[src/rtl/ft232h_tx_stream.sv]
// Transmit stage for the FT232H 245-style synchronous FIFO port.
// Buffers a user byte stream and strobes it out at up to one byte per clock, with optional send-immediate.
module ft232h_tx_stream #(
  parameter int DEPTH  = 16,
  parameter int ADDR_W = 4
) (
  input  logic              clock,
  input  logic              rst,
  input  logic [7:0]        in_data,
  input  logic              in_valid,
  output logic              in_ready,
  input  logic              flush,
  output logic [ADDR_W:0]   level,
  input  logic              txe_n,
  output logic              wr_n,
  output logic [7:0]        data,
  output logic              oe_n,
  output logic              rd_n,
  output logic              siwu_n
);

  localparam logic [ADDR_W:0] FULL_LEVEL = (ADDR_W+1)'(DEPTH);

  typedef enum logic [1:0] {
    ST_IDLE,
    ST_WAIT,
    ST_PULSE
  } state_t;

  logic [7:0]        r_mem [DEPTH];
  logic [ADDR_W-1:0] r_wr_ptr;
  logic [ADDR_W-1:0] r_rd_ptr;
  logic [ADDR_W:0]   r_level;
  logic              r_wr_n;
  logic [7:0]        r_data;
  logic              r_siwu_n;
  state_t            r_state;

  logic              w_push;
  logic              w_pop;
  logic [ADDR_W:0]   w_level_next;
  logic [ADDR_W-1:0] w_rd_ptr_next;
  logic              w_write_through;
  state_t            w_state_next;

  assign in_ready = ~rst & (r_level < FULL_LEVEL);
  assign w_push   = in_valid & in_ready;
  // The chip takes the offered byte on any edge where our strobe is low and it reports space.
  assign w_pop    = ~r_wr_n & ~txe_n;

  assign w_level_next  = r_level + (ADDR_W+1)'(w_push) - (ADDR_W+1)'(w_pop);
  assign w_rd_ptr_next = r_rd_ptr + ADDR_W'(w_pop);
  // Nothing left in memory after the pop, so the incoming byte becomes the new head directly.
  assign w_write_through = w_push & (r_level == (ADDR_W+1)'(w_pop));

  always_ff @(posedge clock) begin
    if (w_push) begin
      r_mem[r_wr_ptr] <= in_data;
    end
  end

  always_ff @(posedge clock) begin
    if (rst) begin
      r_wr_ptr <= '0;
      r_rd_ptr <= '0;
      r_level  <= '0;
      r_wr_n   <= 1'b1;
      r_data   <= 8'h00;
    end else begin
      if (w_push) begin
        r_wr_ptr <= r_wr_ptr + 1'b1;
      end
      r_rd_ptr <= w_rd_ptr_next;
      r_level  <= w_level_next;
      r_wr_n   <= ~(~txe_n & (w_level_next != '0));
      if (w_level_next != '0) begin
        r_data <= w_write_through ? in_data : r_mem[w_rd_ptr_next];
      end
    end
  end

  always_comb begin
    w_state_next = r_state;
    case (r_state)
      ST_IDLE:  if (flush) w_state_next = ST_WAIT;
      ST_WAIT:  if ((r_level == '0) && r_wr_n) w_state_next = ST_PULSE;
      ST_PULSE: w_state_next = ST_IDLE;
      default:  w_state_next = ST_IDLE;
    endcase
  end

  always_ff @(posedge clock) begin
    if (rst) begin
      r_state  <= ST_IDLE;
      r_siwu_n <= 1'b1;
    end else begin
      r_state  <= w_state_next;
      r_siwu_n <= (w_state_next != ST_PULSE);
    end
  end

  assign level  = r_level;
  assign wr_n   = r_wr_n;
  assign data   = r_data;
  assign siwu_n = r_siwu_n;
  assign oe_n   = 1'b1;
  assign rd_n   = 1'b1;

endmodule
[config.mk]
export PLATFORM = ihp-sg13g2
export DESIGN_NAME = ft232h_tx_stream
export DESIGN_NICKNAME = d
export VERILOG_FILES = /design/src/rtl/ft232h_tx_stream.sv
export SDC_FILE = /design/constraint.sdc
export NUM_CORES = 1
export LEC_CHECK = 0
export BUFFER_PORTS_ARGS = -buffer_cell sg13g2_buf_2
export CAP_MARGIN = 15
export CORE_MARGIN = 25
export CORE_UTILIZATION = 47
export CTS_CLUSTER_SIZE = 5
export DETAILED_ROUTE_END_ITERATION = 10
export HOLD_SLACK_MARGIN = 0.05
export PLACE_DENSITY = 0.67
export RECOVER_POWER = 100
export SLEW_MARGIN = 20
export SYNTH_ARGS = -nofsm -noshare
export SYNTH_HDL_FRONTEND = slang
export SYNTH_SLANG_ARGS = --single-unit
[constraint.sdc]
create_clock -name clock -period 1.5 [get_ports clock]
set_input_delay 0.3 -clock clock [delete_from_list [all_inputs] [get_ports clock]]
set_output_delay 0.3 -clock clock [all_outputs]
set_load 0.03 [all_outputs]
## Word level (Yosys, flattened, before mapping)

Memories as Yosys holds them, arrays and structs flattened.
Index checks and enable logic that the tools add are counted.

- $add $sub $neg: 4
- Order comparisons: 1
- Equality and inequality tests: 3
- Multiplexer cells: 6
- Bitwise gates (word level): 9
- Reduce and logical (&&, ||, !) cells: 4

Operators by type and width:

| cell | number |
|---|---|
| 2-to-1 mux 8 bit | 1 |
| adder 5 x 1 -> 5 bit | 1 |
| bitwise AND 1 bit | 5 |
| == test 5 x 1 -> 1 bit | 1 |
| zero test 5 bit | 1 |
| less-than comparator 5 bit (second input constant) | 1 |
| nonzero test 5 bit | 1 |
| subtractor 5 x 1 -> 5 bit | 1 |
| adder 4 x 1 -> 4 bit | 1 |
| adder 4 x 1 -> 4 bit (second input constant) | 1 |
| 2-to-1 mux 2 bit | 2 |
| NOT 1 bit | 4 |
| one-hot mux 2 bit (2 select lines) | 1 |
| == test 2 x 1 -> 1 bit (second input constant) | 1 |
| zero test 2 bit | 1 |
| 2-to-1 mux 1 bit | 2 |
| inequality test 2 bit (second input constant) | 1 |
| logical AND 1 bit | 1 |

- Register bits after elaboration: 25
- Bits in writable memories: 128
- Input port bits: 13
- Output and inout bits: 18
- Word-level logic and storage cells: 35
- Memories: 1

Memories:

| name | depth | bits a word | read ports | clocked after Yosys merged registers in | wr ports | line | text |
|---|---|---|---|---|---|---|---|
| r_mem | 16 | 8 | 1 | 0 | 1 | 30 | `logic [7:0] r_mem [DEPTH];` |

## Depth between registers and ports, before layout

Gate-level depths: netlist of the first run.

- Depth after elaboration: 8
- Depth in mapped cells: 11
- Gate-level depth less buffers: 6

## Worst setup path after synthesis of the first run

Ideal clock, no wire load.

- Kind: input to register
- Start point: in rst
- End point: mem r_mem[1][0]
- Library setup time: 122 ps
- Arrival: 1,435 ps
- Required time: 1,378 ps
- Path slack: -58 ps
- Stages on the path: 9
- Buffers on the path: 4
- Cells stage by stage: buf_4 nor2_2 and2_1 buf_2 buf_2 nand2_1 nor4_1 buf_2 mux2_1

- Word-level cells in the longest chain between the ends: 5

RTL lines:

| what | line | text |
|---|---|---|
| start, declared | 8 | `input logic rst,` |
| NOT 1 bit | 46 | `assign in_ready = ~rst & (r_level < FULL_LEVEL);` |
| bitwise AND 1 bit | 46 |  |
| via in_ready | 11 | `output logic in_ready,` |
| bitwise AND 1 bit | 47 | `assign w_push = in_valid & in_ready;` |
| 2-to-1 mux 1 bit | 57 | `if (w_push) begin` |
| 2-to-1 mux 1 bit (not written as such) | 58 | `r_mem[r_wr_ptr] <= in_data;` |
| end, declared | 30 |  |

The timed path passes the listed nets, and every way through them passes these cells.

## Final worst setup path of the first run

- Start point: reg r_rd_ptr[2]
- End point: reg r_data[6], in the netlist data[6]

- Word-level cells in the longest chain between the ends: 3

RTL lines:

| what | line | text |
|---|---|---|
| start, declared | 32 | `logic [ADDR_W-1:0] r_rd_ptr;` |
| start signal, assigned | 73 | `r_rd_ptr <= w_rd_ptr_next;` |
| adder 4 x 1 -> 4 bit | 52 | `assign w_rd_ptr_next = r_rd_ptr + ADDR_W'(w_pop);` |
| memory read (16 x 8 bit) | -- |  |
| 2-to-1 mux 8 bit | 77 | `r_data <= w_write_through ? in_data : r_mem[w_rd_ptr_next];` |
| end signal, assigned | 77 |  |
| end, declared | 35 | `logic [7:0] r_data;` |

No other way between the ends.
A chain may end at the register's enable or synchronous reset.

==> metrics.md, run 1 <==
| Metric | Value |
|---|---|
| Outcome | `complete, but fails checks` |
| Failing checks | `max-fanout violations` |
| Hold buffers post-CTS | `0` |
| Synth top area share | `a little under half` |
| Cell count after synthesis | `888` |
| Pins over their fanout limit | `1` |
| Inserted Clock Buffers | `between 40 and 50` |
| CTS tree | `built` |
| Clk root buf | `buf_8` |
| Full die area | `54600 um2` |
| Highest clock rate | `roughly 0.71 GHz` |
| Reg power frac | `between 50% and 60%` |
| Top cells by area, synth | `dfrbpq_1, mux2_1, o21ai_1, buf_1, a221oi_1` |
| Internal | `about 9.6 mW` |
| Die W | `between 200 and 250 um` |
| H-tree levels | `5` |
| Worst-Margin Slew | `333 ps` |
| Metal3 usage | `a little over an eighth` |
| Max-slew violation count | `0` |
| Grt Metal2 use | `around a fifth` |
| Crit path time final | `between 1000 and 1500 ps` |
| Clk sink count | `about 150` |
| Initial Util | `a little under half` |
| Crit-path slowest cell | `dfrbpq_1` |
| PD cells | `600 nW/um2` |
| Syn-to-layout area delta | `23.9%` |
| CP peak stage delay | `230 ps` |
| Netlist cell types | `34` |
| Global-route wire length before repair | `just over 50000 um` |
| DRC errors left | `0` |
| Clk Latency, worst-skew pair | `between 300 and 400 ps` |
| Yosys reg bits | `between 150 and 200` |
| Mapped Area | `~16000 um2` |
| Fin. Hold Viols | `0` |
| Post-layout power | `11.8 mW` |
| RSZ-0062 raised after global routing | `no` |
| Final nets | `about 1.2k` |
| Die height | `~230 um` |
| CP Data Arrival Time | `1670 ps` |
| Post-DP HPWL | `about 25000 um` |
| Number of max-cap violations | `0` |
| Primary FF master, synth | `dfrbpq_1` |
| Clk slew on worst S/H paths | `30 ps` |
| N_taps | `0` |
| Setup WS pre-CTS | `-164 ps` |
| Switching Fraction | `a little under a fifth` |
| Row cnt | `48` |
| Final TNS setup | `0 ps` |
| P_sw | `2.23 mW` |
| Clk buf depth | `3` |
| Register area share after synthesis | `~47%` |
| Share of cells above drive strength 1 | `between 10% and 20%` |
| Post-layout util | `between 50% and 60%` |
| Synth area leader | `dfrbpq_1` |
| Iteration-0 DRC Markers | `around 420` |
| Worst Path Max Fanout | `7` |
| Slew headroom | `~87%` |
| Routed vias | `7273` |
| Largest net degree at the start of global routing | `17` |
| Worst vdd ir | `roughly 6.2 mV` |
| GRT Total Usage | `8.02%` |
| Clock Skew | `approximately 6.7 ps` |
| Detailed Route WL | `~33000 um` |
| DR WL/cell | `between 20 and 30 um` |
| Pre-antenna DRT Iters | `5` |
| Post-DR vias/cell | `6.04` |
| CP endpoint kind | `flop` |
| GR Util Metal4 | `less than 1%` |
| Clock network fraction of design power | `38.8%` |
| Hold crit path type | `in -> reg` |
| Syn Area/Cell | `about 18 um2` |
| Worst hold slack | `176 ps` |
| I/O Buffers | `28` |
| Worst-path cell chain | `buf_8 > buf_2 > mux2_1 > or3_1 > nand3_1 > a221oi_1 > nor4_2 > a21oi_1` |
| Final antenna-violating net count | `0` |
| Core box area | `~33000 um2` |
| Yosys warns | `1` |
| GR peak layer | `Metal2` |
| Leakage power | `approximately 960 nW` |
| # IOs | `31` |
| GP Congestion | `slightly below 0.5` |
| Fin crit share | `94.5%` |
| WS Path Type | `reg -> reg` |
| Antenna violations before repair | `0` |
| Setup ws final | `between 80 and 90 ps` |
| Combinational Power Share | `about a tenth` |
| Setup-failing EPs final | `0` |
| Grt total ovfl | `0` |
| Antenna cells | `0` |
| Required time of the critical path | `1750 ps` |
| Vias in the first global route | `approximately 7.5k` |
| Startpoint Class | `flop` |
## critical path: cells and delay by family (launching register included)
family	cells	cell delay (ps)
flops	1	230
compound gates	2	210
buf+inv	2	240
simple gates	3	390
mux	1	220
## cells in the mapped netlist, types with 23 or more instances
library cell / number
or3_1: 24
a21oi_1: 48
nand2_1: 52
nor2_1: 56
dfrbpq_1: 153
nand3_1: 24
inv_1: 25
mux2_1: 167
buf_1: 80
or2_1: 23
o21ai_1: 83
a221oi_1: 36
## sequential cells by signal, summed over array words and instances, names as in the netlist
| register | cells |
|---|---|
| r_mem | 128 |
| wr_n | 1 |
| data | 8 |
| r_wr_ptr | 4 |
| siwu_n | 1 |
| r_state | 2 |
| r_rd_ptr | 4 |
| level | 5 |
## cells by family (layout without fill, tap and decap cells)
| kind of cell | count (synthesis) | in the layout | synth area share, % |
|---|---|---|---|
| AO/OA/AOI/OAI | 183 | 183 | 11.9 |
| XOR/XNOR | 16 | 16 | 1.46 |
| buffers and inverters | 126 | 288 | 6.20 |
| flip-flops | 153 | 153 | 47.2 |
| multiplexers | 168 | 168 | 19.3 |
| other | 1 | 155 | 0.0457 |
| AND/OR/NAND/NOR | 241 | 241 | 13.8 |
## layout by cell type, fill, tap and decap left out, types with 2 or more instances in the layout
cell type  count
mux2_1       166
tiehi        155
dfrbpq_1     152
buf_1        127
o21ai_1       83
nor2_1        56
nand2_1       52
buf_2         52
buf_8         50
a21oi_1       48
a221oi_1      36
inv_1         30
nand3_1       24
or3_1         24
or2_1         23
buf_16        16
nor3_1        14
xnor2_1       11
buf_4         11
a22oi_1       10
and2_1         8
or4_1          8
nand4_1        7
a21o_1         6
nand2b_1       5
xor2_1         5
nand3b_1       4
and3_1         4
nor4_1         4
nor2_2         2
inv_2          2
nor2b_1        2
## stage by stage
stage / cell area, um2 / cells
2_1_floorplan: 17000 / 1042
3_3_place_gp: 18200 / 1146
3_5_place_dp: 18200 / 1147
4_1_cts: 19800 / 1203
5_1_grt: 19700 / 1204
6_report: 19700 / 1204
## power groups by stage
stage	sequential, mW	clock, mW	combinational [mW]
2_1_floorplan	6.09	0	0.755
3_3_place_gp	6.10	0	1.14
3_5_place_dp	6.11	0	1.16
4_1_cts	6.06	4.62	1.17
5_1_grt	6.09	4.81	1.28
6_report	6.06	4.58	1.16
## layout make-up
cell class                      count  area [um2]
Inverter                           25         140
Sequential cell                   153        7500
Fill cell                        1751       13500
Clock buffer                       49        1500
Multi-Input combinational cell    608        7400
Tie cell                          155        1120
Clock inverter                      7        38.1
Timing Repair Buffer              207        1950
## worst paths after layout
path / from / to / slack (ps) / cells past startpoint
max: r_rd_ptr[2]$_SDFF_PP0_ / data[6]$_SDFFE_PP0P_ / 80 / 8
min: flush / r_state[0]$_SDFF_PP0_ / 180 / 4
max reg2reg: r_rd_ptr[2]$_SDFF_PP0_ / data[6]$_SDFFE_PP0P_ / 80 / 8
min reg2reg: r_mem[4][4]$_DFFE_PP_ / r_mem[4][4]$_DFFE_PP_ / 310 / 2
## repair_timing
item / CTS / global route
setup buffers: 0 / 1
setup endpoints to repair: 2 / 8
pin swaps: 1 / 9
gates resized for setup: 2 / 14
## routing by layer
metal	wire, um	vias up
Metal1	-	3745
Metal2	16100	3338
Metal3	15500	187
Metal4	1230	3
Metal5	45	-
Power figures use the tool's default switching activity.
==> run 2, diff against run 1 <==
--- a/config.mk
+++ b/config.mk
@@ -8,11 +8,10 @@
 export BUFFER_PORTS_ARGS = -buffer_cell sg13g2_buf_2
 export CAP_MARGIN = 15
 export CORE_MARGIN = 25
-export CORE_UTILIZATION = 47
-export CTS_CLUSTER_SIZE = 5
+export CORE_UTILIZATION = 35
 export DETAILED_ROUTE_END_ITERATION = 10
 export HOLD_SLACK_MARGIN = 0.05
-export PLACE_DENSITY = 0.67
+export PLACE_DENSITY = 0.51
 export RECOVER_POWER = 100
 export SLEW_MARGIN = 20
 export SYNTH_ARGS = -nofsm -noshare
==> constraint.sdc (replaced) <==
create_clock -name clock -period 1.8 [get_ports clock]
set_input_delay 0.36 -clock clock [delete_from_list [all_inputs] [get_ports clock]]
set_output_delay 0.36 -clock clock [all_outputs]
set_load 0.03 [all_outputs]
==> run 2 against run 1 <==
  * The flow still finishes with violations (max-fanout violations)
  * Global-route usage down 1.3 points
  * Count of clock-buffer cells in the layout did not move
  * Cell count fell by 3.4%
  * Setup slack improved by 86 ps
  * Sequential share of layout area up 1.3 points
  * Via count down 3.8%
==> metrics.md, run 2 (synthesis results as in run 1) <==
| Metric | Value |
|---|---|
| Outcome | `complete, but fails checks` |
| Failing checks | `max-fanout violations` |
| Die height | `263 um (+12%)` |
| FF+latch area | `7500 um2 (about the same)` |
| Antenna cells | `0 (unchanged)` |
| Core box area | `44100 um2 (+33%)` |
| Crit path time final | `1630 ps (+214 ps)` |
| N_taps | `0 (unchanged)` |
| Largest net degree at the start of global routing | `17 (unchanged)` |
| Hold buffers post-CTS | `0 (unchanged)` |
| Post_cts resized | `0 (-2)` |
| CTS tree | `built` |
| Worst vdd ir | `6.88 mV (+11%)` |
| Reg2Reg Depth | `8 (unchanged)` |
| Layout fillers | `2659 (+52%)` |
| Fin. Hold Viols | `0 (unchanged)` |
| Max reg flops | `128 (unchanged)` |
| Row cnt | `55 (+15%)` |
| Slew headroom | `84.8% (-1.9 points)` |
| # placed instances | `1107 (-3.5%)` |
| GP Congestion | `0.496 (+0.38%)` |
| Clk root buf | `buf_8` |
| Post-layout util | `43.1% (-16 points)` |
| Startpoint Class | `flop` |
| Die W | `263 um (+12%)` |
| Worst hold endpoint | `r_mem[15][7]$_DFFE_PP_` |
| Worst Path Max Fanout | `8 (+1)` |
| Iteration-0 DRC Markers | `356 (-14%)` |
| Hold depth | `2 (-2)` |
| Setup ws final | `168 ps (+86.2 ps)` |
| Fin cells | `1163 (-3.4%)` |
| Most frequent cells in the layout | `mux2_1, tiehi, dfrbpq_1, buf_1, o21ai_1` |
| Full die area | `69100 um2 (+27%)` |
| HP Start | `in_data[7]` |
| CP Data Arrival Time | `1870 ps (+200 ps)` |
| Routed vias | `6995 (-3.8%)` |
| Setup-failing EPs final | `0 (unchanged)` |
| Grt total ovfl | `0 (unchanged)` |
| Launching point of the worst reg2reg path | `r_rd_ptr[2]$_SDFF_PP0_` |
| # IOs | `31 (unchanged)` |
| Hold crit path type | `in -> reg` |
| Worst R2R End | `data[1]$_SDFFE_PP0P_` |
| Fin area | `19000 um2 (-3.4%)` |
| Antenna violations before repair | `0 (unchanged)` |
| Clk buf depth | `3 (unchanged)` |
| Post-DR vias/cell | `6.01 (-0.43%)` |
| Post-DP Area | `17600 um2 (-3.6%)` |
| Post-DP HPWL | `26400 um (+5.5%)` |
| Number of max-cap violations | `0 (unchanged)` |
| H-tree levels | `5 (unchanged)` |
| WS Path Type | `reg -> reg` |
| Top reg by flops | `r_mem` |
| Detailed Route WL | `34600 um (+5.4%)` |
| Final nets | `1171 (-3.4%)` |
| Vias in the first global route | `7414 (-0.52%)` |
| Leakage power | `1670 nW (+74%)` |
| Post-CTS setup buffer count | `0 (unchanged)` |
| Clk sink count | `153 (unchanged)` |
| DR WL/cell | `29.8 um (+9.1%)` |
| Footprint of the multi-input gates | `7370 um2 (-0.37%)` |
| R2R setup slack | `170 ps (+90 ps)` |
| Clock Skew | `9.97 ps (+3.27 ps)` |
| Worst-path cell chain | `buf_2 > buf_1 > mux2_1 > or2_1 > o21ai_1 > a221oi_1 > a22oi_1 > a221oi_1` |
| Post-layout power | `9.81 mW (-17%)` |
| DRC errors left | `0 (unchanged)` |
| Required time of the critical path | `2040 ps (+290 ps)` |
| Most common cell after layout, fill and taps aside | `mux2_1` |
| Global-route wire length before repair | `52600 um (+4.0%)` |
| Highest clock rate | `0.613 GHz (-13%)` |
| Clk slew on worst S/H paths | `30 ps (about the same)` |
| I/O Buffers | `28 (unchanged)` |
| CP delay by family, top | `compound AO/OA/AOI/OAI gates` |
| Pins over their fanout limit | `1 (unchanged)` |
| Inserted Clock Buffers | `49 (unchanged)` |
| Share of cells above drive strength 1 | `7.31% (-4.2 points)` |
| PD cells | `517 nW/um2 (-14%)` |
| CP dominant cell by count | `a221oi_1` |
| CP endpoint kind | `flop` |
| Fin crit share | `90.7% (-3.9 points)` |
| Final TNS setup | `0 ps (unchanged)` |
| Syn-to-layout area delta | `19.7%` |
| Final antenna-violating net count | `0 (unchanged)` |
| Max-slew violation count | `0 (unchanged)` |
| Clk Latency, worst-skew pair | `380 ps (about the same)` |
| Worst-Margin Slew | `381 ps (+48.5 ps)` |
| Setup WS pre-CTS | `-51.9 ps (+112 ps)` |
| Pre-antenna DRT Iters | `4 (-1)` |
| Initial Util | `36.0% (-12 points)` |
| CP Buf/Inv Count | `2 (unchanged)` |
| CP peak stage delay | `340 ps (+110 ps)` |
| Crit-path slowest cell | `dfrbpq_1` |
| Worst hold slack | `229 ps (+53.2 ps)` |
| RSZ-0062 raised after global routing | `no` |
| GRT Total Usage | `6.71% (-1.3 points)` |
run 2: report_power, final:
group / switching, mW / internal (mW)
clock: 1.21 / 2.65
sequential: 0.144 / 4.90
combinational: 0.533 / 0.381
run 2: worst max-delay path by stage:
stage | from | endpoint | slack (ps) | cells after the start
floorplan | rst | r_mem[1][0]$_DFFE_PP_ | 180 | 9
global placement | txe_n | data[1]$_SDFFE_PP0P_ | -20 | 9
detailed placement | txe_n | data[2]$_SDFFE_PP0P_ | -50 | 10
CTS | r_rd_ptr[2]$_SDFF_PP0_ | data[1]$_SDFFE_PP0P_ | 150 | 8
global route | r_rd_ptr[2]$_SDFF_PP0_ | data[5]$_SDFFE_PP0P_ | 20 | 8
finish | r_rd_ptr[2]$_SDFF_PP0_ | data[1]$_SDFFE_PP0P_ | 170 | 8
run 2: cell type report:
class,count,share of cell area [%]
inverters,25,0.717
flip-flops and latches,153,39.5
tie cells,155,5.92
multi-input cells,608,38.8
clock inverters,7,0.201
clock buffers,49,7.92
repair buffers,166,6.95
run 2: metal layers:
layer | vias to the layer above | wire length (um) | GRT usage, %
Metal1 | 3665 | - | -
Metal2 | 3221 | 16300 | 14.8
Metal3 | 109 | 17500 | 12.3
Metal4 | 0 | 842 | 0.0250
Metal5 | - | 0 | 0
==> run 3, diff against run 2 <==
--- a/config.mk
+++ b/config.mk
@@ -13,6 +13,7 @@
 export HOLD_SLACK_MARGIN = 0.05
 export PLACE_DENSITY = 0.51
 export RECOVER_POWER = 100
+export SETUP_SLACK_MARGIN = 0.4
 export SLEW_MARGIN = 20
 export SYNTH_ARGS = -nofsm -noshare
 export SYNTH_HDL_FRONTEND = slang
==> run 3 against run 2 <==
  * Count of clock-buffer cells in the layout is the same
  * Clock skew fell by 1.9 ps
  * Die area unchanged
  * Critical endpoint is now r_mem[4][4]$_DFFE_PP_
  * Flip-flop and latch count unchanged
  * The run still ends with max-fanout violations unresolved
  * Setup slack improved by 120 ps
  * Register-to-register slack improved by 120 ps
  * Global-route usage up 0.055 points
  * First-iteration DRC count up 7.6%
  * Sequential power about the same
  * Power is 0.54% higher
  * Worst hold slack got worse by 88 ps
  * Critical path type unchanged
==> metrics.md, run 3 (synthesis results as in run 1) <==
| Metric | Value |
|---|---|
| WS Path Type | `reg -> reg` |
| Slew headroom | `85.0% (+0.24 points)` |
| Worst-path cell chain | `nor2_1 > and2_1 > nand3b_1 > nor2b_1 > buf_1 > buf_1 > nand2_1 > o21ai_1` |
| CP delay by family, top | `simple AND/OR/NAND/NOR gates` |
| Metal3 wire len | `17700 um (+1.4%)` |
| Hold depth | `2 (unchanged)` |
| CP Data Arrival Time | `1750 ps (-120 ps)` |
| Combinational Power Share | `9.7% (+0.4 points)` |
| Most frequent cells in the layout | `mux2_1, tiehi, dfrbpq_1, buf_1, o21ai_1` |
| Core box area | `44100 um2 (unchanged)` |
| Pre-antenna DRT Iters | `5 (+1)` |
| Clock Skew | `8.09 ps (-1.88 ps)` |
| Die W | `263 um (unchanged)` |
| Top reg by flops | `r_mem` |
| Antenna violations before repair | `0 (unchanged)` |
| Clock network fraction of design power | `39.2% (about the same)` |
| Detailed Route WL | `35000 um (+1.0%)` |
| Fin cells | `1181 (+1.5%)` |
| Worst hold endpoint | `level[4]$_SDFF_PP0_` |
| Worst R2R End | `r_mem[4][4]$_DFFE_PP_` |
| CP Buf/Inv Count | `2 (unchanged)` |
| Iteration-0 DRC Markers | `383 (+7.6%)` |
| Clk slew on worst S/H paths | `30 ps (about the same)` |
| DRC errors left | `0 (unchanged)` |
| Vias in the first global route | `7425 (+0.15%)` |
| Row cnt | `55 (unchanged)` |
| Clk sink count | `153 (unchanged)` |
| Antenna cells | `0 (unchanged)` |
| RSZ-0062 raised after global routing | `yes` |
| Crit-path slowest cell | `and2_1` |
| P_sw | `1.90 mW (+0.93%)` |
| Most common cell after layout, fill and taps aside | `mux2_1` |
| CP peak stage delay | `230 ps (-110 ps)` |
| Metal2 Wirelength | `16300 um (about the same)` |
| R2R setup slack | `290 ps (+120 ps)` |
| Largest net degree at the start of global routing | `17 (unchanged)` |
| Metal4 wire len | `965 um (+15%)` |
| Global-route wire length before repair | `52900 um (+0.51%)` |
| # placed instances | `1099 (-0.72%)` |
| Final antenna-violating net count | `0 (unchanged)` |
| # IOs | `31 (unchanged)` |
| Initial Util | `36.0% (unchanged)` |
| Routed vias | `7115 (+1.7%)` |
| Fin. Hold Viols | `0 (unchanged)` |
| Max-slew violation count | `0 (unchanged)` |
| DR WL/cell | `29.6 um (-0.52%)` |
| Reg power frac | `51.1% (-0.3 points)` |
| Launching point of the worst reg2reg path | `level[4]$_SDFF_PP0_` |
| Max reg flops | `128 (unchanged)` |
| Grt total ovfl | `0 (unchanged)` |
| Pins over their fanout limit | `1 (unchanged)` |
| PD cells | `503 nW/um2 (-2.6%)` |
| Crit path time final | `1510 ps (-120 ps)` |
| Hold crit path type | `in -> reg` |
| Reg2Reg Depth | `8 (unchanged)` |
| HP Start | `rst` |
| Inserted Clock Buffers | `49 (unchanged)` |
| Post-layout power | `9.87 mW (+0.54%)` |
| Post-DR vias/cell | `6.02 (+0.17%)` |
| Syn-to-layout area delta | `23.5%` |
| Die height | `263 um (unchanged)` |
| GP Congestion | `0.498 (+0.50%)` |
| Outcome | `complete, but fails checks` |
| Post-DP HPWL | `26000 um (-1.6%)` |
| Setup-failing EPs final | `0 (unchanged)` |
| Clk root buf | `buf_8` |
| CP endpoint kind | `flop` |
| Number of max-cap violations | `0 (unchanged)` |
| Worst hold slack | `142 ps (-87.6 ps)` |
| GRT Total Usage | `6.77% (+0.055 points)` |
| I/O Buffers | `28 (unchanged)` |
| Clk buf depth | `3 (unchanged)` |
| Worst-Margin Slew | `375 ps (-6.12 ps)` |
| Internal | `7.96 mW (+0.45%)` |
| Worst Path Max Fanout | `8 (unchanged)` |
| Failing checks | `max-fanout violations` |
| Leakage power | `1630 nW (-2.5%)` |
| Highest clock rate | `0.662 GHz (+8.0%)` |
| Hold buffers post-CTS | `0 (unchanged)` |
| Startpoint Class | `flop` |
| CP dominant cell by count | `buf_1` |
| Share of cells above drive strength 1 | `11.7% (+4.4 points)` |
| Required time of the critical path | `2040 ps (about the same)` |
| Final nets | `1189 (+1.5%)` |
| Worst vdd ir | `10.2 mV (+48%)` |
| CTS tree | `built` |
| H-tree levels | `5 (unchanged)` |
| Full die area | `69100 um2 (unchanged)` |
| N_taps | `0 (unchanged)` |
| Clk Latency, worst-skew pair | `380 ps (about the same)` |
| Switching Fraction | `19.3% (+0.074 points)` |
| Fin crit share | `84.0% (-6.7 points)` |
==> run 3: changes by cell type in the layout (fill, tap and decap cells not counted), moves of 2 or more <==
cell / before / now
buf_2: 29 / 40
dfrbpq_1: 153 / 150
a21oi_1: 48 / 43
buf_4: 4 / 10
inv_1: 32 / 30
dfrbpq_2: 0 / 3
a21oi_2: 0 / 5
nand2_2: 0 / 6
buf_8: 35 / 46
nand2_1: 52 / 46
buf_16: 16 / 20
buf_1: 131 / 117
==> run 3: worst max-delay path by stage <==
| stage | from | end | cells past startpoint | slack [ps] |
|---|---|---|---|---|
| floorplan | txe_n | data[1]$_SDFFE_PP0P_ | 9 | 280 |
| global placement | txe_n | data[0]$_SDFFE_PP0P_ | 10 | -40 |
| detailed placement | txe_n | data[0]$_SDFFE_PP0P_ | 11 | -40 |
| CTS | r_rd_ptr[2]$_SDFF_PP0_ | data[7]$_SDFFE_PP0P_ | 8 | 350 |
| global route | level[4]$_SDFF_PP0_ | r_mem[4][4]$_DFFE_PP_ | 8 | 150 |
| finish | level[4]$_SDFF_PP0_ | r_mem[4][4]$_DFFE_PP_ | 8 | 290 |
==> run 3: final cells by class <==
type | count | area [um2]
Clock buffer | 49 | 1500
Clock inverter | 7 | 38.1
Fill cell | 2669 | 24500
Inverter | 25 | 143
Multi-Input combinational cell | 608 | 7440
Sequential cell | 153 | 7500
Tie cell | 155 | 1120
Timing Repair Buffer | 184 | 1850
==> run 3: stage by stage <==
stage / util, % / setup TNS [ps] / cell area, um2 / setup WS, ps
3_3_place_gp: 39.8 / -43.8 / 17600 / -43.8
3_5_place_dp: 39.8 / -36.1 / 17600 / -36.1
4_1_cts: 44.0 / 0 / 19400 / 346
6_report: 44.4 / 0 / 19600 / 289
5_1_grt: 44.4 / 0 / 19600 / 151
2_1_floorplan: - / 0 / 17200 / 275
==> run 3: what timing repair did <==
| item | 4_1_cts | 5_1_grt |
|---|---|---|
| gates resized for setup | 46 | 29 |
| pin swaps | 14 | 18 |
| setup buffers | 11 | 15 |
| endpoints found under the setup margin | 8 | 49 |
==> run 3: power by group through the flow <==
stage / Clock (mW) / Sequential (mW) / Combinational [mW]
3_3_place_gp: 0 / 5.08 / 0.922
3_5_place_dp: 0 / 5.08 / 0.925
6_report: 3.86 / 5.04 / 0.960
2_1_floorplan: 0 / 5.07 / 0.651
4_1_cts: 3.92 / 5.05 / 0.949
5_1_grt: 4.10 / 5.06 / 1.06
==> run 3: layer usage <==
metal	GRT usage, %	vias up	part of all wire (%)
Metal2	14.9	3273	47
Metal4	0.119	0	2.8
Metal3	12.3	145	51
Metal1	-	3697	-
Metal5	0	-	0
==> run 3: worst register-to-register path, stage by stage, from the launching register on <==
cell and delay [ps]:
dfrbpq_1 180, nor2_1 80, and2_1 230, nand3b_1 220, nor2b_1 90, buf_1 200, buf_1 240, nand2_1 100
o21ai_1 50
